===== src/rtl/muller_c_arbiter.sv =====
// rtl/muller_c_arbiter.sv - round-robin test controller for a shared Muller C-element
//
// Shares one asynchronous C-element between NUM_REQ requesters. Each grant
// runs one 4-phase cycle on the element: raise a/b, wait for q high, drop
// a/b, wait for q low. The requester then gets a done or err pulse.
//
// Optional feature macro: MULLER_C_ARB_STATS_EN (adds stat_ok / stat_err).
//
// Ports:
//   clock     in   system clock
//   reset     in   synchronous, active-high reset
//   req       in   [NUM_REQ]  level requests, held until done/err
//   skew      in   [NUM_REQ]  1 = drive a one cycle before b for that requester
//   gnt       out  [NUM_REQ]  one-hot grant, held for the whole transaction
//   done      out  [NUM_REQ]  one-cycle pulse, transaction completed
//   err       out  [NUM_REQ]  one-cycle pulse, transaction timed out
//   busy      out  high whenever the FSM is not idle
//   c_a, c_b  out  registered drives of C-element inputs a and b
//   c_q       in   C-element output, asynchronous to clock
//   stat_ok   out  [16] saturating count of done pulses (stats build only)
//   stat_err  out  [16] saturating count of err pulses (stats build only)

module muller_c_arbiter #(
   parameter int NUM_REQ     = 4,
   parameter int TIMEOUT_W   = 8,
   parameter int TIMEOUT_CYC = 200,
   parameter int SYNC_STAGES = 2
) (
   input  logic               clock,
   input  logic               reset,
   input  logic [NUM_REQ-1:0] req,
   input  logic [NUM_REQ-1:0] skew,
   output logic [NUM_REQ-1:0] gnt,
   output logic [NUM_REQ-1:0] done,
   output logic [NUM_REQ-1:0] err,
   output logic               busy,
   output logic               c_a,
   output logic               c_b,
   input  logic               c_q
`ifdef MULLER_C_ARB_STATS_EN
   ,
   output logic [15:0]        stat_ok,
   output logic [15:0]        stat_err
`endif
);

   localparam int IDX_W = (NUM_REQ > 1) ? $clog2(NUM_REQ) : 1;
   localparam int IW1   = IDX_W + 1;

   localparam logic [TIMEOUT_W-1:0] TO_LAST = TIMEOUT_W'(TIMEOUT_CYC - 1);

   localparam logic [2:0] S_IDLE    = 3'd0;
   localparam logic [2:0] S_ARM_A   = 3'd1;
   localparam logic [2:0] S_ARM_B   = 3'd2;
   localparam logic [2:0] S_WAIT_HI = 3'd3;
   localparam logic [2:0] S_RELEASE = 3'd4;
   localparam logic [2:0] S_WAIT_LO = 3'd5;
   localparam logic [2:0] S_FINISH  = 3'd6;

   logic [2:0]             state;
   logic [IDX_W-1:0]       ptr;
   logic [IDX_W-1:0]       winner;
   logic [TIMEOUT_W-1:0]   count;
   logic                   err_flag;
   logic [SYNC_STAGES-1:0] sync_q;
   logic                   q_s;

   logic                   pick_found;
   logic [IDX_W-1:0]       pick_idx;
   logic [IW1-1:0]         cand;
   logic [IW1-1:0]         wsum;
   logic [IDX_W-1:0]       ptr_next;

   // c_q is asynchronous; only the last synchronizer stage is ever used.
   always_ff @(posedge clock) begin
      if (reset) begin
         sync_q <= '0;
      end else begin
         sync_q <= {sync_q[SYNC_STAGES-2:0], c_q};
      end
   end

   assign q_s  = sync_q[SYNC_STAGES-1];
   assign busy = (state != S_IDLE);

   // First set request at or after ptr, wrapping around.
   always_comb begin
      pick_found = 1'b0;
      pick_idx   = '0;
      cand       = '0;
      for (int i = 0; i < NUM_REQ; i++) begin
         cand = {1'b0, ptr} + IW1'(i);
         if (cand >= IW1'(NUM_REQ)) begin
            cand = cand - IW1'(NUM_REQ);
         end
         if (!pick_found && req[cand[IDX_W-1:0]]) begin
            pick_found = 1'b1;
            pick_idx   = cand[IDX_W-1:0];
         end
      end
   end

   always_comb begin
      wsum = {1'b0, winner} + IW1'(1);
      if (wsum >= IW1'(NUM_REQ)) begin
         wsum = '0;
      end
      ptr_next = wsum[IDX_W-1:0];
   end

   always_ff @(posedge clock) begin
      if (reset) begin
         state    <= S_IDLE;
         ptr      <= '0;
         winner   <= '0;
         count    <= '0;
         err_flag <= 1'b0;
         gnt      <= '0;
         done     <= '0;
         err      <= '0;
         c_a      <= 1'b0;
         c_b      <= 1'b0;
      end else begin
         done <= '0;
         err  <= '0;
         // Element drives follow the current state through a register, so
         // a/b change one cycle after the state that commands them.
         c_a  <= (state == S_ARM_A) || (state == S_ARM_B) || (state == S_WAIT_HI);
         c_b  <= (state == S_ARM_B) || (state == S_WAIT_HI);

         case (state)
            S_IDLE: begin
               if (pick_found) begin
                  winner <= pick_idx;
                  gnt    <= NUM_REQ'(1) << pick_idx;
                  state  <= skew[pick_idx] ? S_ARM_A : S_ARM_B;
               end
            end
            S_ARM_A: begin
               state <= S_ARM_B;
            end
            S_ARM_B: begin
               count <= '0;
               state <= S_WAIT_HI;
            end
            S_WAIT_HI: begin
               if (q_s) begin
                  state <= S_RELEASE;
               end else if (count == TO_LAST) begin
                  err_flag <= 1'b1;
                  state    <= S_RELEASE;
               end else if (count != '1) begin
                  count <= count + TIMEOUT_W'(1);
               end
            end
            S_RELEASE: begin
               count <= '0;
               state <= S_WAIT_LO;
            end
            S_WAIT_LO: begin
               // The status pulse is launched on entry to FINISH so it is
               // visible while FINISH is the current state.
               if (!q_s) begin
                  state <= S_FINISH;
                  if (err_flag) begin
                     err[winner] <= 1'b1;
                  end else begin
                     done[winner] <= 1'b1;
                  end
               end else if (count == TO_LAST) begin
                  err_flag    <= 1'b1;
                  err[winner] <= 1'b1;
                  state       <= S_FINISH;
               end else if (count != '1) begin
                  count <= count + TIMEOUT_W'(1);
               end
            end
            S_FINISH: begin
               gnt      <= '0;
               err_flag <= 1'b0;
               ptr      <= ptr_next;
               state    <= S_IDLE;
            end
            default: begin
               gnt   <= '0;
               state <= S_IDLE;
            end
         endcase
      end
   end

`ifdef MULLER_C_ARB_STATS_EN
   always_ff @(posedge clock) begin
      if (reset) begin
         stat_ok  <= '0;
         stat_err <= '0;
      end else begin
         if (|done && stat_ok != 16'hFFFF) begin
            stat_ok <= stat_ok + 16'd1;
         end
         if (|err && stat_err != 16'hFFFF) begin
            stat_err <= stat_err + 16'd1;
         end
      end
   end
`endif

endmodule

===== config.mk =====
export PLATFORM = asap7
export DESIGN_NAME = muller_c_arbiter
export DESIGN_NICKNAME = d
export VERILOG_FILES = /design/src/rtl/muller_c_arbiter.sv
export SDC_FILE = /design/constraint.sdc
export NUM_CORES = 1
export LEC_CHECK = 0
export ABC_AREA = 1
export ABC_CLOCK_PERIOD_IN_PS = 659
export BUFFER_PORTS_ARGS = -buffer_cell BUFx2_ASAP7_75t_R
export CAP_MARGIN = 20
export CORE_MARGIN = 0.5
export CORE_UTILIZATION = 57
export CORNER = BC
export CTS_CLUSTER_DIAMETER = 25
export DETAILED_ROUTE_END_ITERATION = 10
export PLACE_DENSITY = 0.82
export SLEW_MARGIN = 5
export SYNTH_ARGS = -nofsm -noshare
export SYNTH_HDL_FRONTEND = slang
export SYNTH_SLANG_ARGS = --single-unit
export TNS_END_PERCENT = 50

===== constraint.sdc =====
# times in ps, capacitances in fF
create_clock -name clock -period 659 [get_ports clock]
set_input_delay 98.85 -clock clock [delete_from_list [all_inputs] [get_ports clock]]
set_output_delay 98.85 -clock clock [all_outputs]
set_load 2 [all_outputs]

==> results of run 1 <==
## per-stage QoR
step                      setup WS [ps]  power (mW)  area [um^2]  hold slack, ps   util
final                               359       0.339         35.9            34.0  0.660
after global routing                347       0.351         35.9            34.7  0.660
after CTS                           361       0.340         35.9            34.3  0.660
after detailed placement            359       0.284         34.9            33.3  0.643
after global placement              361       0.283         34.9            33.1  0.643
after floorplan                     401       0.265         32.3            32.7      -
## metal layers
layer,share of wire,track usage,vias up,routed length [um]
M1,-,-,914,-
M2,0.41,0.199,1059,189
M3,0.49,0.172,86,224
M4,0.072,0.0273,16,33
M5,0.022,0.0235,0,10
M6,0,0,0,0
M7,0,0,-,0
## cell families (layout without fill, tap and decap cells)
kind of cell | count (synthesis) | in the layout | share of synthesized area
compound gates | 64 | 64 | 0.218
flops | 32 | 32 | 0.289
simple gates | 116 | 116 | 0.368
xor+xnor | 7 | 7 | 0.0353
buf+inv | 54 | 81 | 0.0895
## cells in the final DEF (no fill, tap or decap), drive strengths merged
| cell type | count |
|---|---|
| NOR3 | 3 |
| INV | 49 |
| XNOR2 | 2 |
| OA211 | 2 |
| NOR2 | 40 |
| OAI21 | 21 |
| NAND3 | 2 |
| BUF | 32 |
| OR4 | 3 |
| AND3 | 18 |
| XOR2 | 5 |
| AND4 | 1 |
| OA21 | 11 |
| DFFHQN | 32 |
| OR2 | 1 |
| AOI21 | 21 |
| AO21 | 9 |
| NAND2 | 28 |
| OR3 | 1 |
| AND2 | 19 |
## cell type report
cell class	count	area share
sequential	32	0.260
clock inverter	1	0.00285
clock buffer	7	0.0232
multi-input combinational	187	0.559
inverter	48	0.0606
tap	54	0.0439
timing repair buffer	25	0.0508
## flip-flops by register name (all words and copies together) (netlist names)
register	flops
err	4
done	4
sync_q	2
winner	2
c_b	1
state	3
count	8
ptr	2
gnt	4
c_a	1
err_flag	1
## worst max-delay path: stages, from the launching register on
cell	delay, ps
DFFHQNx1	100
INVx4	28
NOR2x1	23
NOR2x2	16
NOR2x2	13
NOR2x1	14
NAND2x2	15
NOR2x2	11
INVx1	10
OAI21x1	18
NOR2x1	11
AO21x1	14
AND2x4	14
## power groups by stage
stage,logic [mW],registers (mW),clock network [mW]
2_1_floorplan,0.161,0.104,0
3_3_place_gp,0.172,0.111,0
3_5_place_dp,0.173,0.111,0
4_1_cts,0.173,0.108,0.0592
5_1_grt,0.180,0.109,0.0620
6_report,0.173,0.108,0.0585
## final timing paths
kind | from | to | slack, ps | cells after the start
worst min register to register | sync_q[0]$_SDFF_PP0_ | sync_q[1]$_SDFF_PP0_ | 34 | 1
worst max-delay path | ptr[0]$_SDFFE_PP0P_ | gnt[0]$_SDFFE_PP0P_ | 359 | 12
worst max register to register | ptr[0]$_SDFFE_PP0P_ | gnt[0]$_SDFFE_PP0P_ | 359 | 12
worst min-delay path | sync_q[0]$_SDFF_PP0_ | sync_q[1]$_SDFF_PP0_ | 34 | 1
==> results.md, run 1 <==
* Area of combinational cells with multiple inputs at roughly 20 um^2
* Minimum clock period at roughly 300 ps
* Final Hold Violating Endpoints at 0
* Largest fanout on the critical path at 14
* Number of non-filler instances in the completed layout at ~350
* Final global-route overflow total at 0
* Initial standard-cell utilization of the core at 0.594
* Async set-or-reset flop fraction in the synthesized netlist at 0
* Number of flip-flops and latches in the synthesized netlist at 32
* Max capacitance violation total at 0
* Top cell type's share of synthesized area at 0.289
* Leading cell types by total area after synthesis: DFFHQNx1, NOR2x1, AOI21x1
* Routability congestion estimate from global placement at between 0.5 and 0.6
* Power dissipated by switching net loads at approximately 0.15 mW
* Estimated wirelength of the detail-placed design at approximately 380 um
* Number of hold-repair buffers added at the cts stage at 0
* Port-buffer cells at 25
* Cell area after synthesis at 32.3 um^2
* Combinational power share at 0.510
* Most frequently used cell type in the post-synthesis netlist: INVx1
* Share of layout cells above drive strength 1 at 0.317
* Share of power burned in the clock network at 0.172
* Insertion delay of the later-clocked pin in the worst-skew pair at about 38 ps
* Count of TritonRoute iterations in the first routing pass at 2
* Pin slew with the least headroom to its limit at around 150 ps
* I/O pin count at 26
* Number of max-slew violations in the final report at 0
* Width of the die at 8.52 um
* Max_slew headroom at 0.542
* Post-route clock skew at roughly 3.7 ps
* Yosys cell types at 29
* Number of rows in the core area at 27
* Synth warnings at 1
* Data required time at the worst endpoint at slightly below 700 ps
* Die Footprint at between 70 and 80 um^2
* Filler Cell Count at between 300 and 400
* Final setup violation count at 0
* Internal power at around 0.19 mW
* Area used by sequential logic in the layout at 9.33 um^2
* Wire length of the first global-routing pass at 786 um
* Count of nets after finishing at 310
* Antenna cell count at 0
* Count of cells resized by post-cts repair at 0
* Post-DR wirelength/cell at roughly 1.3 um
* Number of vias in the routed layout at roughly 2,100
* Sequential power share at 0.318
* Worst setup path class: flip-flop to flip-flop
* Global router's overall resource usage at 0.0870
* Worst Hold Class: flip-flop to flip-flop
* RSZ-0062 raised after global routing: false
* Drt drc at 0
* Die Span Y at ~8.5 um
* Syn avg cell area at between 0.1 and 0.15 um^2
* Peak VDD IR at ~0.0021 V
* Cell type with the highest aggregate area in the netlist: DFFHQNx1
* Post-Synthesis Net Count at 284
* Most common flop cell mapped by yosys: DFFHQNx1
* DRT antenna net count at 0
* Post-synthesis sequential area ratio at 0.289
* Outcome: finished, final reports clean
* Cells after DPL at 346
* Period utilisation layout at 0.456
* Switching power share of the total at 0.431
* Vias in the first global route at between 1,500 and 2,000
* Sink Count at 32
* Drt initial violations at 15
* Maximum number of buffers from clock root to sink at 2
* Max Clk Rate at about 3300 MHz
* Cells after synthesis at about 270
* Placeable Area at ~54 um^2
* Vias per cell at between 5 and 6
* Worst Path Arrival at ~330 ps
* H-tree depth reported by CTS at 2
* Summed negative setup slack over all endpoints at 0 ps
* Clock edge transition at the registers on the reported setup and hold paths at ~24 ps
* Clock tree from TritonCTS: done
* Leakage power of the design at 22.7 nW
* Total power divided by cell area at about 9500 nW/um^2
* Largest net degree at the start of global routing at 17
* Top cells by instance count after synthesis: INVx1, DFFHQNx1, NOR2x1, AOI21x1, OAI21x1
* Number of buffers inserted to repair setup after CTS at 0
* CTS Buf Count at 5
* Kind of end point of the critical path: flip-flop
* Layout-stage area growth over the synthesis result at 11.2%
* Root buffer cell: BUFx2
* Startpoint class of the critical path: flip-flop
* Overall routed net length at 458 um
(Power assumes the default switching activity.)
==> inputs of run 2 (changes only) <==
- ABC_AREA: 1 -> 0
- ABC_CLOCK_PERIOD_IN_PS: 659 -> 240
- CORE_UTILIZATION: 57 -> 52
- PLACE_DENSITY: 0.82 -> 0.81
- clock period: 659 -> 240 ps (I/O delays scaled with it)
==> results.md, run 2 <==
* Register-to-Register Setup Slack at 42 ps (was 359 ps)
* Pin slew with the least headroom to its limit at 65.1 ps (was 147 ps)
* Clock edge transition at the registers on the reported setup and hold paths at 22 ps (was 24 ps)
* Most frequent cells in the layout: INVx1, DFFHQNx1, BUFx2 (was INVx1, DFFHQNx1, NOR2x1, BUFx2)
* Largest net degree at the start of global routing at 15 (was 17)
* Minimum clock period at between 200 and 250 ps
* M2 wire length at 142 um (was 189 um)
* Estimated wirelength of the detail-placed design at 277 um (was 384 um)
* Share of layout cells above drive strength 1 at 0.339 (was 0.317)
* Layout-stage area growth over the synthesis result at 16.5% (was 11.2%)
* Number of hold-repair buffers added at the cts stage at 0 (unchanged)
* Area fraction in compound gates after synthesis at 0.252 (was 0.218)
* Insertion delay of the later-clocked pin in the worst-skew pair at 38 ps (about the same)
* Max Clk Rate at ~4700 MHz
* Leading cell type in the layout, fill and taps excluded: INVx1 (unchanged)
* Number of flip-flops and latches in the synthesized netlist at 32 (unchanged)
* Vias in the first global route at 1,536 (was 1,909)
* Final Hold Slack at 7.10 ps (was 34.0 ps)
* Placed Instance Area at 27.2 um^2 (was 34.9 um^2)
* Synthesized-area fraction occupied by adder cells at 0 (unchanged)
* Filler Cell Count at 264 (was 328)
* Root buffer cell: BUFx2 (unchanged)
* Area fraction in and, or, nand and nor cells after synthesis at 0.234 (was 0.368)
* Total power divided by cell area at 22,000 nW/um^2 (was 9450 nW/um^2)
* Number of vias in the routed layout at 1,631 (was 2,075)
* Synth warnings at 1 (unchanged)
* Data required time at the worst endpoint at 204 ps (was 689 ps)
* Clock tree from TritonCTS: done (unchanged)
* Power dissipated by switching net loads at 0.192 mW (was 0.146 mW)
* CTS Buf Count at 5 (unchanged)
* Syn avg cell area at 0.127 um^2 (was 0.118 um^2)
* Worst setup path class: flip-flop to output port (was flip-flop to flip-flop)
* Cell type with the highest aggregate area in the netlist: DFFHQNx1 (unchanged)
* Peak VDD IR at 0.00389 V (was 0.00213 V)
* Detail Route M3 WL at 174 um (was 224 um)
* Count of TritonRoute iterations in the first routing pass at 2 (unchanged)
* Vias per cell at 6.02 (was 5.86)
* Top cell type's share of synthesized area at 0.384 (was 0.289)
* Ordered cell list for the critical path: BUFx3, AND3x1, INVx1, BUFx2 (was INVx4, NOR2x1, NOR2x2, NOR2x2, NOR2x1, NAND2x2, NOR2x2, INVx1, OAI21x1, NOR2x1, AO21x1, AND2x4)
* Most common flop cell mapped by yosys: DFFHQNx1 (unchanged)
* Number of non-filler instances in the completed layout at 271 (was 354)
* Outcome: finished, final reports clean (unchanged)
* Sequential power share at 0.414 (was 0.318)
* Yosys cell types at 35 (was 29)
* Most frequently used cell type in the post-synthesis netlist: INVx1 (unchanged)
* Depth of the worst register-to-register path at 7 (was 12)
* Count of nets after finishing at 231 (was 310)
* Wire length on M4 at 24 um (was 33 um)
* Worst Path Arrival at 175 ps (was 331 ps)
* Max_slew headroom at 0.796 (was 0.542)
* Post-DR wirelength/cell at 1.30 um (was 1.29 um)
* Count of cells resized by post-cts repair at 0 (unchanged)
* Share of power burned in the clock network at 0.300 (was 0.172)
* RR Startpoint: state[0]$_SDFFE_PP0P_ (was ptr[0]$_SDFFE_PP0P_)
* Worst-path cell with the longest stage delay: DFFHQNx1 (unchanged)
* Antenna cell count at 0 (unchanged)
* Period utilisation layout at 0.878
* DRT antenna net count at 0 (unchanged)
* Die Footprint at 61.4 um^2 (was 72.6 um^2)
* Cells after DPL at 263 (was 346)
* Max capacitance violation total at 0 (unchanged)
* Number of max-slew violations in the final report at 0 (unchanged)
* Placeable Area at 45.6 um^2 (was 54.3 um^2)
* Port-buffer cells at 25 (unchanged)
* Area share of xor/xnor cells in the synthesized design at 0.0330 (was 0.0353)
* Combinational power share at 0.286 (was 0.510)
* Worst Hold Class: input port to flip-flop (was flip-flop to flip-flop)
* Leading cell types by total area after synthesis: DFFHQNx1, INVx1, AND3x1 (was DFFHQNx1, NOR2x1, AOI21x1)
* Main combinational cell family by area after synthesis: compound AO/OA/AOI/OAI gates (was simple AND/OR/NAND/NOR gates)
* Top cells by instance count after synthesis: INVx1, DFFHQNx1, AND3x1, NAND2x1, AND2x2 (was INVx1, DFFHQNx1, NOR2x1, AOI21x1, OAI21x1)
* Drt initial violations at 16 (was 15)
* Number of buffers inserted to repair setup after CTS at 0 (unchanged)
* Kind of end point of the critical path: output port (was flip-flop)
* Initial standard-cell utilization of the core at 0.534 (was 0.594)
* Number of rows in the core area at 25 (was 27)
* Number of flip-flops under the largest register name at 8 (unchanged)
* Drt drc at 0 (unchanged)
* Async set-or-reset flop fraction in the synthesized netlist at 0 (unchanged)
* Wire length of the first global-routing pass at 622 um (was 786 um)
* Post-synthesis sequential area ratio at 0.384 (was 0.289)
* Crit path launch: state[0]$_SDFFE_PP0P_ (was ptr[0]$_SDFFE_PP0P_)
* Maximum number of buffers from clock root to sink at 2 (unchanged)
* Summed area of non-filler cells in the final layout at 28.3 um^2 (was 35.9 um^2)
* Top layer used by detailed routing: M5 (unchanged)
* Cell area after synthesis at 24.3 um^2 (was 32.3 um^2)
* Global router's overall resource usage at 0.0816 (was 0.0870)
* Top register by number of flip-flops: count (unchanged)
* Leakage power of the design at 16.5 nW (was 22.7 nW)
* Cells after synthesis at 191 (was 273)
* Final setup violation count at 0 (unchanged)
* Final global-route overflow total at 0 (unchanged)
* Width of the die at 7.84 um (was 8.52 um)
* Startpoint class of the critical path: flip-flop (unchanged)
* Routability congestion estimate from global placement at 0.489 (was 0.557)
* Post-Synthesis Net Count at 202 (was 284)
* Summed negative setup slack over all endpoints at 0 ps (unchanged)
* Slowest cell delay on critical path at 55 ps (was 100 ps)
* RSZ-0062 raised after global routing: false (unchanged)
* Worst hold path depth at 2 (was 1)
* I/O pin count at 26 (unchanged)
* Internal power at 0.431 mW (was 0.193 mW)
* Sink Count at 32 (unchanged)
* Largest fanout on the critical path at 8 (was 14)
* Switching power share of the total at 0.308 (was 0.431)
* Post-route clock skew at 3.32 ps (was 3.69 ps)
* Overall routed net length at 353 um (was 458 um)
* H-tree depth reported by CTS at 2 (unchanged)
* Die Span Y at 7.84 um (was 8.52 um)
* Final Hold Violating Endpoints at 0 (unchanged)
* Worst Hold Launch: reset (was sync_q[0]$_SDFF_PP0_)
## run 2: worst paths after layout
kind,end
max reg2reg,gnt[1]$_SDFFE_PP0P_
min,state[2]$_SDFFE_PP0P_
max,busy
min reg2reg,sync_q[1]$_SDFF_PP0_
## run 2: cells by family (layout without fill, tap and decap cells)
| group | Yosys count | in the layout |
|---|---|---|
| compound gates | 47 | 47 |
| xor+xnor | 5 | 5 |
| buf+inv | 45 | 75 |
| flops | 32 | 32 |
| simple gates | 62 | 62 |
## run 2: layout make-up
cell class,count,area (um^2),area share
multi-input combinational,114,12.6,0.445
inverter,39,1.74,0.0612
tap,50,1.46,0.0515
clock inverter,1,0.0729,0.00257
clock buffer,7,1.04,0.0365
timing repair buffer,28,2.08,0.0736
sequential,32,9.33,0.329
## run 2: per-stage QoR
step                total power, mW  utilization  setup WS, ps
global placement              0.444        0.597          40.0
finish                        0.623        0.622          29.2
detailed placement            0.444        0.597          41.2
global route                  0.640        0.622          23.3
CTS                           0.625        0.622          28.9
floorplan                     0.420            -          47.3
## run 2: metal layers
| metal | up-vias | GRT usage |
|---|---|---|
| M7 | - | 0 |
| M2 | 851 | 0.183 |
| M4 | 17 | 0.0225 |
| M5 | 0 | 0.0309 |
| M3 | 63 | 0.160 |
| M6 | 0 | 0 |
| M1 | 700 | - |
## run 2: power by group through the flow
stage | clock network, mW | registers (mW) | logic (mW)
floorplan | 0 | 0.257 | 0.163
global placement | 0 | 0.266 | 0.178
detailed placement | 0 | 0.266 | 0.178
CTS | 0.189 | 0.258 | 0.179
global route | 0.195 | 0.259 | 0.186
finish | 0.186 | 0.258 | 0.178
## run 2: critical path: cells and delay by family, from the launching register on
kind | cells | cell delay, ps
buffers and inverters | 3 | 55
flip-flops | 1 | 55
AND/OR/NAND/NOR | 1 | 26
==> inputs of run 3 (changes only) <==
- RECOVER_POWER: default -> 100
- SLEW_MARGIN: 5 -> 15
==> results.md, run 3 (same netlist as run 2, synthesis figures left out) <==
* Root buffer cell: BUFx2 (unchanged)
* Cells after DPL at 263 (unchanged)
* Leading cell type in the layout, fill and taps excluded: INVx1 (unchanged)
* Summed negative setup slack over all endpoints at 0 ps (unchanged)
* Routability congestion estimate from global placement at 0.489 (unchanged)
* Sequential power share at 0.415 (was 0.414)
* Total power divided by cell area at 21,900 nW/um^2 (was 22,000 nW/um^2)
* Data required time at the worst endpoint at 204 ps (about the same)
* Count of cells resized by post-cts repair at 0 (unchanged)
* Minimum clock period at 216 ps (was 211 ps)
* Share of layout cells above drive strength 1 at 0.335 (was 0.339)
* Clock edge transition at the registers on the reported setup and hold paths at 22 ps (about the same)
* Worst Path Arrival at 180 ps (was 175 ps)
* Number of flip-flops under the largest register name at 8 (unchanged)
* Placeable Area at 45.6 um^2 (unchanged)
* Insertion delay of the later-clocked pin in the worst-skew pair at 38 ps (about the same)
* Post-DR wirelength/cell at 1.30 um (about the same)
* Antenna cell count at 0 (unchanged)
* Number of rows in the core area at 25 (unchanged)
* Max Clk Rate at 4640 MHz (was 4740 MHz)
* Initial standard-cell utilization of the core at 0.534 (unchanged)
* Final Hold Slack at 7.01 ps (was 7.10 ps)
* Worst Hold Class: input port to flip-flop (unchanged)
* Die Span Y at 7.84 um (unchanged)
* Startpoint class of the critical path: flip-flop (unchanged)
* DRT antenna net count at 0 (unchanged)
* Switching power share of the total at 0.309 (was 0.308)
* Kind of end point of the critical path: output port (unchanged)
* Count of TritonRoute iterations in the first routing pass at 2 (unchanged)
* Clock tree from TritonCTS: done (unchanged)
* Peak VDD IR at 0.00389 V (about the same)
* Minimum setup slack after placement at 41.2 ps (unchanged)
* Most frequent cells in the layout: INVx1, DFFHQNx1, BUFx2 (unchanged)
* Die Footprint at 61.4 um^2 (unchanged)
* Width of the die at 7.84 um (unchanged)
* Number of non-filler instances in the completed layout at 271 (unchanged)
* CTS Buf Count at 5 (unchanged)
* Drt initial violations at 16 (unchanged)
* Final setup violation count at 0 (unchanged)
* Port-buffer cells at 25 (unchanged)
* Max_slew headroom at 0.796 (about the same)
* Final Total Pwr at 0.620 mW (was 0.623 mW)
* Global router's overall resource usage at 0.0816 (unchanged)
* Count of nets after finishing at 231 (unchanged)
* Sink Count at 32 (unchanged)
* Drt drc at 0 (unchanged)
* Final core utilization at 0.621 (was 0.622)
* Summed area of non-filler cells in the final layout at 28.3 um^2 (about the same)
* Leakage power of the design at 16.5 nW (about the same)
* Combinational power share at 0.284 (was 0.286)
* Vias per cell at 6.01 (was 6.02)
* Number of max-slew violations in the final report at 0 (unchanged)
* Filler Cell Count at 260 (was 264)
* I/O pin count at 26 (unchanged)
* Layout-stage area growth over the synthesis result at 16.3% (was 16.5%)
* Outcome: finished, final reports clean (unchanged)
* Largest fanout on the critical path at 8 (unchanged)
* Number of buffers inserted to repair setup after CTS at 0 (unchanged)
* Final global-route overflow total at 0 (unchanged)
* Max capacitance violation total at 0 (unchanged)
* Top register by number of flip-flops: count (unchanged)
* Pin slew with the least headroom to its limit at 65.1 ps (about the same)
* Overall routed net length at 352 um (was 353 um)
* Final Hold Violating Endpoints at 0 (unchanged)
* Number of hold-repair buffers added at the cts stage at 0 (unchanged)
* RSZ-0062 raised after global routing: false (unchanged)
* Number of vias in the routed layout at 1,628 (was 1,631)
* Period utilisation layout at 0.898 (was 0.878)
* Vias in the first global route at 1,536 (unchanged)
* Post-route worst setup slack at 24.5 ps (was 29.2 ps)
* Internal power at 0.429 mW (was 0.431 mW)
* Post-route clock skew at 3.32 ps (about the same)
* Maximum number of buffers from clock root to sink at 2 (unchanged)
* Placed Instance Area at 27.2 um^2 (unchanged)
* Share of power burned in the clock network at 0.301 (was 0.300)
* Largest net degree at the start of global routing at 15 (unchanged)
* Worst setup path class: flip-flop to output port (unchanged)
* H-tree depth reported by CTS at 2 (unchanged)
* Power dissipated by switching net loads at 0.191 mW (was 0.192 mW)
* Wire length of the first global-routing pass at 622 um (unchanged)
* Estimated wirelength of the detail-placed design at 277 um (unchanged)
## run 3: final timing paths
path,startpoint,endpoint,slack (ps),cells after the start
worst max-delay path,state[0]$_SDFFE_PP0P_,busy,24,4
worst max register to register,state[0]$_SDFFE_PP0P_,count[5]$_SDFFE_PP0P_,37,6
worst min-delay path,reset,state[2]$_SDFFE_PP0P_,7,2
worst min register to register,sync_q[0]$_SDFF_PP0_,sync_q[1]$_SDFF_PP0_,33,1
## run 3: layout make-up
type                            count  area, um^2  area share
Sequential cell                    32        9.33       0.330
Clock buffer                        7        1.04      0.0366
Multi-Input combinational cell    114        12.6       0.445
Clock inverter                      1      0.0729     0.00258
Timing Repair Buffer               28        2.06      0.0727
Tap cell                           50        1.46      0.0515
Inverter                           39        1.74      0.0613
## run 3: power groups by stage
stage	logic [mW]	registers [mW]	clock network, mW
finish	0.176	0.258	0.186
global route	0.184	0.259	0.195
CTS	0.179	0.258	0.189
global placement	0.178	0.266	0
detailed placement	0.178	0.266	0
floorplan	0.163	0.257	0
## run 3: worst max-delay path: stages, from the launching register on
cell and delay, ps:
DFFHQNx1 55, BUFx2 30, AND3x1 27, INVx1 12
BUFx2 18
## run 3: routing by layer
metal  vias up  wire length, um  track usage  part of all wire
M2         848              142        0.183              0.40
M7           -                0            0                 0
M4          17               24       0.0225             0.068
M1         700                -            -                 -
M3          63              174        0.160              0.49
M5           0               10       0.0309             0.028
M6           0                0            0                 0
